**src/rtl/alu_op_sequencer_pkg.sv**
```systemverilog
// Shared ALU definitions: opcode constants, sequencer state encoding and opcode classification helpers.
package alu_op_sequencer_pkg;

    localparam int unsigned DATA_W = 32;
    localparam int unsigned OP_W   = 4;
    localparam int unsigned CNT_W  = 4;
    localparam int unsigned OPC_W  = 16;

    localparam logic [OP_W-1:0] OP_ADD         = 4'd0;
    localparam logic [OP_W-1:0] OP_MUL         = 4'd1;
    localparam logic [OP_W-1:0] OP_SUB         = 4'd2;
    localparam logic [OP_W-1:0] OP_SHL         = 4'd3;
    localparam logic [OP_W-1:0] OP_SHR         = 4'd4;
    localparam logic [OP_W-1:0] OP_SAR         = 4'd5;
    localparam logic [OP_W-1:0] OP_AND         = 4'd6;
    localparam logic [OP_W-1:0] OP_OR          = 4'd7;
    localparam logic [OP_W-1:0] OP_NOT         = 4'd8;
    localparam logic [OP_W-1:0] OP_XOR         = 4'd9;
    localparam logic [OP_W-1:0] OP_DIV         = 4'd10;
    localparam logic [OP_W-1:0] OP_ILLEGAL_MIN = 4'd11;

    typedef enum logic [1:0] {
        ST_IDLE   = 2'd0,
        ST_SETTLE = 2'd1,
        ST_RESP   = 2'd2
    } seq_state_e;

    function automatic logic is_slow_op(input logic [OP_W-1:0] op);
        return (op == OP_MUL) || (op == OP_DIV);
    endfunction

    function automatic logic is_illegal_op(input logic [OP_W-1:0] op);
        return op >= OP_ILLEGAL_MIN;
    endfunction

endpackage

```
**src/rtl/alu_op_sequencer_settle_counter.sv**
```systemverilog
// Down-counter timing the ALU settle window: loads N-1 on acceptance, decrements while enabled, flags zero.
module settle_counter
    import alu_op_sequencer_pkg::*;
(
    input  logic             clk,
    input  logic             rst_n,
    input  logic             load_i,
    input  logic [CNT_W-1:0] load_val_i,
    input  logic             dec_i,
    output logic             zero_o
);

    logic [CNT_W-1:0] cnt_q, cnt_d;

    always_comb begin
        cnt_d = cnt_q;
        if (load_i) begin
            cnt_d = load_val_i;
        end else if (dec_i && (cnt_q != '0)) begin
            cnt_d = cnt_q - 1'b1;
        end
    end

    always_ff @(posedge clk or negedge rst_n) begin
        if (!rst_n) begin
            cnt_q <= '0;
        end else begin
            cnt_q <= cnt_d;
        end
    end

    assign zero_o = (cnt_q == '0);

endmodule

```
**src/rtl/alu_op_sequencer.sv**
```systemverilog
// Sequences one command at a time through an external combinational ALU, waits a per-opcode settle time,
// then holds the captured result until the consumer takes it.
module alu_op_sequencer
    import alu_op_sequencer_pkg::*;
#(
    parameter int unsigned FAST_CYCLES = 1,
    parameter int unsigned SLOW_CYCLES = 4
) (
    input  logic              clk,
    input  logic              rst_n,
    input  logic              cmd_valid,
    output logic              cmd_ready,
    input  logic [OP_W-1:0]   cmd_op,
    input  logic [DATA_W-1:0] cmd_a,
    input  logic [DATA_W-1:0] cmd_b,
    output logic [DATA_W-1:0] alu_a,
    output logic [DATA_W-1:0] alu_b,
    output logic [OP_W-1:0]   alu_control,
    input  logic [DATA_W-1:0] alu_s,
    input  logic              alu_carry,
    input  logic              alu_overflow,
    input  logic              alu_zero,
    output logic              rsp_valid,
    input  logic              rsp_ready,
    output logic [DATA_W-1:0] rsp_s,
    output logic              rsp_carry,
    output logic              rsp_overflow,
    output logic              rsp_zero,
    output logic              rsp_illegal,
    output logic              busy,
    output logic [OPC_W-1:0]  op_count
);

    seq_state_e        state_q, state_d;
    logic [DATA_W-1:0] alu_a_q, alu_b_q, rsp_s_q;
    logic [OP_W-1:0]   alu_ctrl_q;
    logic              rsp_carry_q, rsp_overflow_q, rsp_zero_q, rsp_illegal_q;
    logic [OPC_W-1:0]  op_count_q;
    logic              accept, rsp_hs, capture, cnt_zero, cnt_dec;
    logic [CNT_W-1:0]  cnt_load_val;

    assign accept  = cmd_valid && cmd_ready;
    assign rsp_hs  = rsp_valid && rsp_ready;
    assign capture = (state_q == ST_SETTLE) && cnt_zero;
    assign cnt_dec = (state_q == ST_SETTLE);

    assign cnt_load_val = is_slow_op(cmd_op) ? CNT_W'(SLOW_CYCLES - 1) : CNT_W'(FAST_CYCLES - 1);

    settle_counter u_settle_counter (
        .clk        (clk),
        .rst_n      (rst_n),
        .load_i     (accept),
        .load_val_i (cnt_load_val),
        .dec_i      (cnt_dec),
        .zero_o     (cnt_zero)
    );

    always_ff @(posedge clk or negedge rst_n) begin
        if (!rst_n) begin
            state_q <= ST_IDLE;
        end else begin
            state_q <= state_d;
        end
    end

    always_comb begin
        state_d = state_q;
        case (state_q)
            ST_IDLE:   if (accept) state_d = is_illegal_op(cmd_op) ? ST_RESP : ST_SETTLE;
            ST_SETTLE: if (cnt_zero) state_d = ST_RESP;
            ST_RESP:   if (rsp_hs) state_d = ST_IDLE;
            default:   state_d = ST_IDLE;
        endcase
    end

    always_comb begin
        cmd_ready = (state_q == ST_IDLE);
        rsp_valid = (state_q == ST_RESP);
        busy      = (state_q != ST_IDLE);
    end

    // Illegal opcodes still register operands, but the response is forced to zero with the marker set.
    always_ff @(posedge clk or negedge rst_n) begin
        if (!rst_n) begin
            alu_a_q        <= '0;
            alu_b_q        <= '0;
            alu_ctrl_q     <= '0;
            rsp_s_q        <= '0;
            rsp_carry_q    <= 1'b0;
            rsp_overflow_q <= 1'b0;
            rsp_zero_q     <= 1'b0;
            rsp_illegal_q  <= 1'b0;
            op_count_q     <= '0;
        end else begin
            if (accept) begin
                alu_a_q    <= cmd_a;
                alu_b_q    <= cmd_b;
                alu_ctrl_q <= cmd_op;
                if (is_illegal_op(cmd_op)) begin
                    rsp_s_q        <= '0;
                    rsp_carry_q    <= 1'b0;
                    rsp_overflow_q <= 1'b0;
                    rsp_zero_q     <= 1'b0;
                    rsp_illegal_q  <= 1'b1;
                end
            end
            if (capture) begin
                rsp_s_q        <= alu_s;
                rsp_carry_q    <= alu_carry;
                rsp_overflow_q <= alu_overflow;
                rsp_zero_q     <= alu_zero;
                rsp_illegal_q  <= 1'b0;
            end
            if (rsp_hs) begin
                op_count_q <= op_count_q + 1'b1;
            end
        end
    end

    assign alu_a        = alu_a_q;
    assign alu_b        = alu_b_q;
    assign alu_control  = alu_ctrl_q;
    assign rsp_s        = rsp_s_q;
    assign rsp_carry    = rsp_carry_q;
    assign rsp_overflow = rsp_overflow_q;
    assign rsp_zero     = rsp_zero_q;
    assign rsp_illegal  = rsp_illegal_q;
    assign op_count     = op_count_q;

endmodule

```
**config.mk**
```make
export PLATFORM = asap7
export DESIGN_NAME = alu_op_sequencer
export DESIGN_NICKNAME = d
export VERILOG_FILES = /design/src/rtl/alu_op_sequencer_pkg.sv /design/src/rtl/alu_op_sequencer_settle_counter.sv /design/src/rtl/alu_op_sequencer.sv
export SDC_FILE = /design/constraint.sdc
export NUM_CORES = 1
export LEC_CHECK = 0
export ABC_CLOCK_PERIOD_IN_PS = 310
export BUFFER_PORTS_ARGS = -buffer_cell BUFx4_ASAP7_75t_R
export CELL_PAD_IN_SITES_DETAIL_PLACEMENT = 1
export CELL_PAD_IN_SITES_GLOBAL_PLACEMENT = 2
export CORE_MARGIN = 1
export CORE_UTILIZATION = 29
export CORNER = TC
export CTS_CLUSTER_SIZE = 8
export DETAILED_ROUTE_END_ITERATION = 6
export PLACE_DENSITY_LB_ADDON = 0.1
export SYNTH_ARGS = -nofsm -noshare
export SYNTH_HDL_FRONTEND = slang
export SYNTH_HIERARCHICAL = 1
export SYNTH_MINIMUM_KEEP_SIZE = 0
export SYNTH_SLANG_ARGS = --single-unit
```
**constraint.sdc**
```tcl
# times in ps, capacitances in fF
create_clock -name clk -period 310 [get_ports clk]
set_clock_uncertainty 20 [all_clocks]
set_input_delay 15.5 -clock clk [delete_from_list [all_inputs] [get_ports clk]]
set_output_delay 15.5 -clock clk [all_outputs]
set_load 10 [all_outputs]
```
==> metrics.md <==
| Metric | Value |
|---|---|
| Count leader, synth | `INVx1` |
| CP Depth | `5` |
| Number of cells on the worst hold path | `6` |
| All-layer global routing usage | `7.94%` |
| Launch instance of the worst min-delay path | `cmd_a[14]` |
| DR vias | `8,056` |
| Routed wire length per instance | `1.81 um` |
| Number of core rows | `61` |
| Via density | `5.54` |
| Leading post-synthesis cells by instance count | `127 x INVx1, 126 x DFFASRHQNx1, 76 x NOR2x1` |
| Pwr dens | `23,800 mW/mm^2` |
| Fraction of post-synthesis cell area in the top cell type by area | `59.3%` |
| Count of unresolved DRC violations after routing | `0` |
| Layout Area Growth over Synthesis | `84.4%` |
| CTS max path bufs | `2` |
| First-pass GRT wire length | `3550 um` |
| Die Ht | `18.7 um` |
| Area leader, netlist | `DFFASRHQNx1` |
| Area of the die | `348 sq um` |
| Number of endpoints with negative hold slack in the final report | `0` |
| Total CTS buffers | `17` |
| Worst hold slack | `6.67 ps` |
| Critical Path Fanout Max | `44` |
| RSZ-0062 raised after global routing | `no` |
| Area occupied by registers | `47.8 sq um` |
| Final setup violation count | `0` |
| Leak | `111 nW` |
| Critical path class | `reg -> reg` |
| Share of flip-flops with an asynchronous set or reset | `100%` |
| Register clock-pin slew on the reported worst setup and hold paths | `16 ps` |
| Die width | `18.7 um` |
| Clock tree from TritonCTS | `done` |
| Diode insertion count for antenna repair | `0` |
| Warnings from Yosys | `33` |
| Timing startpoint of the critical path | `state_q[1]` |
| Critical Path End Type | `flip-flop` |
| Sequential-to-total area share from yosys stat | `59.3%` |
| Critical path data arrival time | `346 ps` |
| Syn Inst Count | `531` |
| Total global routing overflow | `0` |
| Worst-path cell chain | `AND3x1 > BUFx6f > BUFx6f > NOR2x1 > AO21x1` |
| Count of H-tree levels built during CTS | `4` |
| Total area of multi-input combinational cells | `24.7 sq um` |
| Routability-driven placement congestion ratio | `0.530` |
| Family of cells with the greatest summed delay on the critical path | `buffers and inverters` |
| Worst r2r path cells | `5` |
| Synthesized flop and latch total | `126` |
| Most common flop cell mapped by yosys | `DFFASRHQNx1` |
| Remaining antenna violation count after routing | `0` |
| Total wirelength of the detailed-routed design | `2640 um` |
| Post-route clock period utilization | `94.0%` |
| Startpoint of the worst register-to-register path | `state_q[1]` |
| Max stage delay on crit path | `68 ps` |
| Worst path setup slack after routing | `18.6 ps` |
| Max-capacitance violation count | `0` |
| Critical Path RT | `364 ps` |
| Number of inserted filler cells in the final layout | `2,070` |
| Count of TritonRoute iterations in the first routing pass | `5` |
| Initial core utilization | `29.4%` |
| Via count of the first global-routing pass | `7,317` |
| Final HPWL from detailed placement | `1580 um` |
| Max Clock Freq | `3430 MHz` |
| Critical path's slowest cell | `DFFASRHQNx1` |
| Critical path's most frequent cell | `BUFx6f` |
| Relative slew slack | `50.9%` |
| CTS sink count | `126` |
| Worst IR Drop VDD | `11.1 mV` |
| I/O pin total | `230` |
| Worst Setup Slack post-DPL | `13.5 ps` |
| Violation count after the first detailed-route iteration | `93` |
| Root cell of the clock tree | `BUFx4` |
| Floorplan core area | `274 sq um` |
| Clock period minus final worst setup slack | `291 ps` |
| Count of nets after finishing | `1,425` |
| Clock latency reported for the late side of the worst-skew pair | `84 ps` |
| Worst hold-check path type | `in -> reg` |
| Number of buffer cells added on primary ports | `229` |
| Number of different library cells in the post-synthesis netlist | `31` |
| Worst slew pin tran | `157 ps` |
| Maximum number of pins on one net before global-route repair | `56` |
| Synthesized area | `80.5 sq um` |
| Worst path bufs/invs | `2` |
| Synth Area per Inst | `0.152 sq um` |
| Outcome | `complete, no violations` |
| Share of layout cells above drive strength 1 | `55.1%` |
| Top area cells in the synthesized netlist | `DFFASRHQNx1 59%, NOR2x1 8.3%, AO21x1 7.6%` |
| Setup crit start kind | `flip-flop` |
| Total negative slack | `0 ps` |
| Number of pins exceeding their max-slew limit in the final report | `0` |
[tightest hold or removal path: stages]
cell and delay [ps]:
BUFx2 15, BUFx2 17, BUFx4 24, BUFx2 18
AO21x1 19, BUFx2 17
[power breakdown]
part           internal, mW  switching, mW
clock network         0.276          0.215
logic                 0.792           1.33
registers             0.781          0.143
[path summary, 6_finish.rpt]
| path | to | slack, ps |
|---|---|---|
| max | alu_b[29] | 19 |
| min | alu_a[14] | 7 |
| max reg2reg | alu_b[29] | 19 |
| min reg2reg | rsp_illegal | 38 |
| max in group asynchronous | alu_b[23] | 190 |
| min in group asynchronous | rsp_s[30] | 11 |
[sequential cells by signal, summed over array words and instances, names as in the netlist]
signal	cells
alu_a	32
rsp_illegal	1
alu_b	32
rsp_carry	1
u_settle_counter/cnt_q	4
op_count	16
rsp_zero	1
state_q	2
rsp_overflow	1
rsp_s	32
alu_control	4
[through the flow]
| step | cells | util, % | area, sq um | total power, mW |
|---|---|---|---|---|
| after floorplan | 656 | - | 86.0 | 2.36 |
| after global placement | 996 | 41.0 | 112 | 2.89 |
| after detailed placement | 996 | 41.0 | 112 | 2.90 |
| after CTS | 1235 | 48.4 | 133 | 3.49 |
| after global routing | 1453 | 54.2 | 148 | 3.64 |
| final | 1453 | 54.2 | 148 | 3.54 |
[logic make-up after synthesis]
kind of cell	synth area share (%)
AOI/OAI and AO/OA	14.4
DFF	59.3
buffers and inverters	9.87
and+or+nand+nor	13.0
other	0.163
xor gates and xnor gates	3.24
[final cells by class]
class                           count  area share [%]
Clock buffer                       20            2.62
Clock inverter                     12           0.707
Inverter                          129            3.82
Multi-Input combinational cell    245            16.6
Sequential cell                   126            32.2
Tap cell                          122            2.40
Tie cell                          128            3.77
Timing Repair Buffer              671            37.9
[metal layers]
layer	up-vias	wire, um	GRT usage [%]
M3	459	1360	16.2
M6	0	0	0
M4	135	229	3.68
M2	4342	913	16.4
M5	0	129	2.84
M1	3120	-	-
M7	-	0	0
[cells in the final DEF, fill, tap and decap left out, types with 2 or more instances in the layout]
cell type    Yosys  routed
OA31x2           2       2
AO21x1          70      70
BUFx6f           1       5
INVx1          127     127
BUFx3           11      13
NOR2x1          76      76
INVx5            0       3
XNOR2x1          3       3
BUFx10           0      16
XNOR2x2         13      13
OA21x2           2       2
OR3x1           10      10
OR4x1            3       3
BUFx2           16     423
TIEHIx1          2     126
AND3x1           6       6
BUFx8            0       4
AOI21x1          2       2
AO32x1          35      35
BUFx4            0     230
TIELOx1          1       2
NAND2x1          4       4
INVx3            0       7
DFFASRHQNx1    126     126
OR5x1            4       4
OR4x2            2       2
INVx6            0       2
INVx2            2       2
OR2x2            5       5
[timing repair]
item | 4_1_cts | 5_1_grt
setup buffers | 0 | 1
endpoints found under the hold margin | 176 | 236
setup endpoints to repair | 0 | 9
hold buffers | 207 | 217
(Power assumes the default switching activity.)
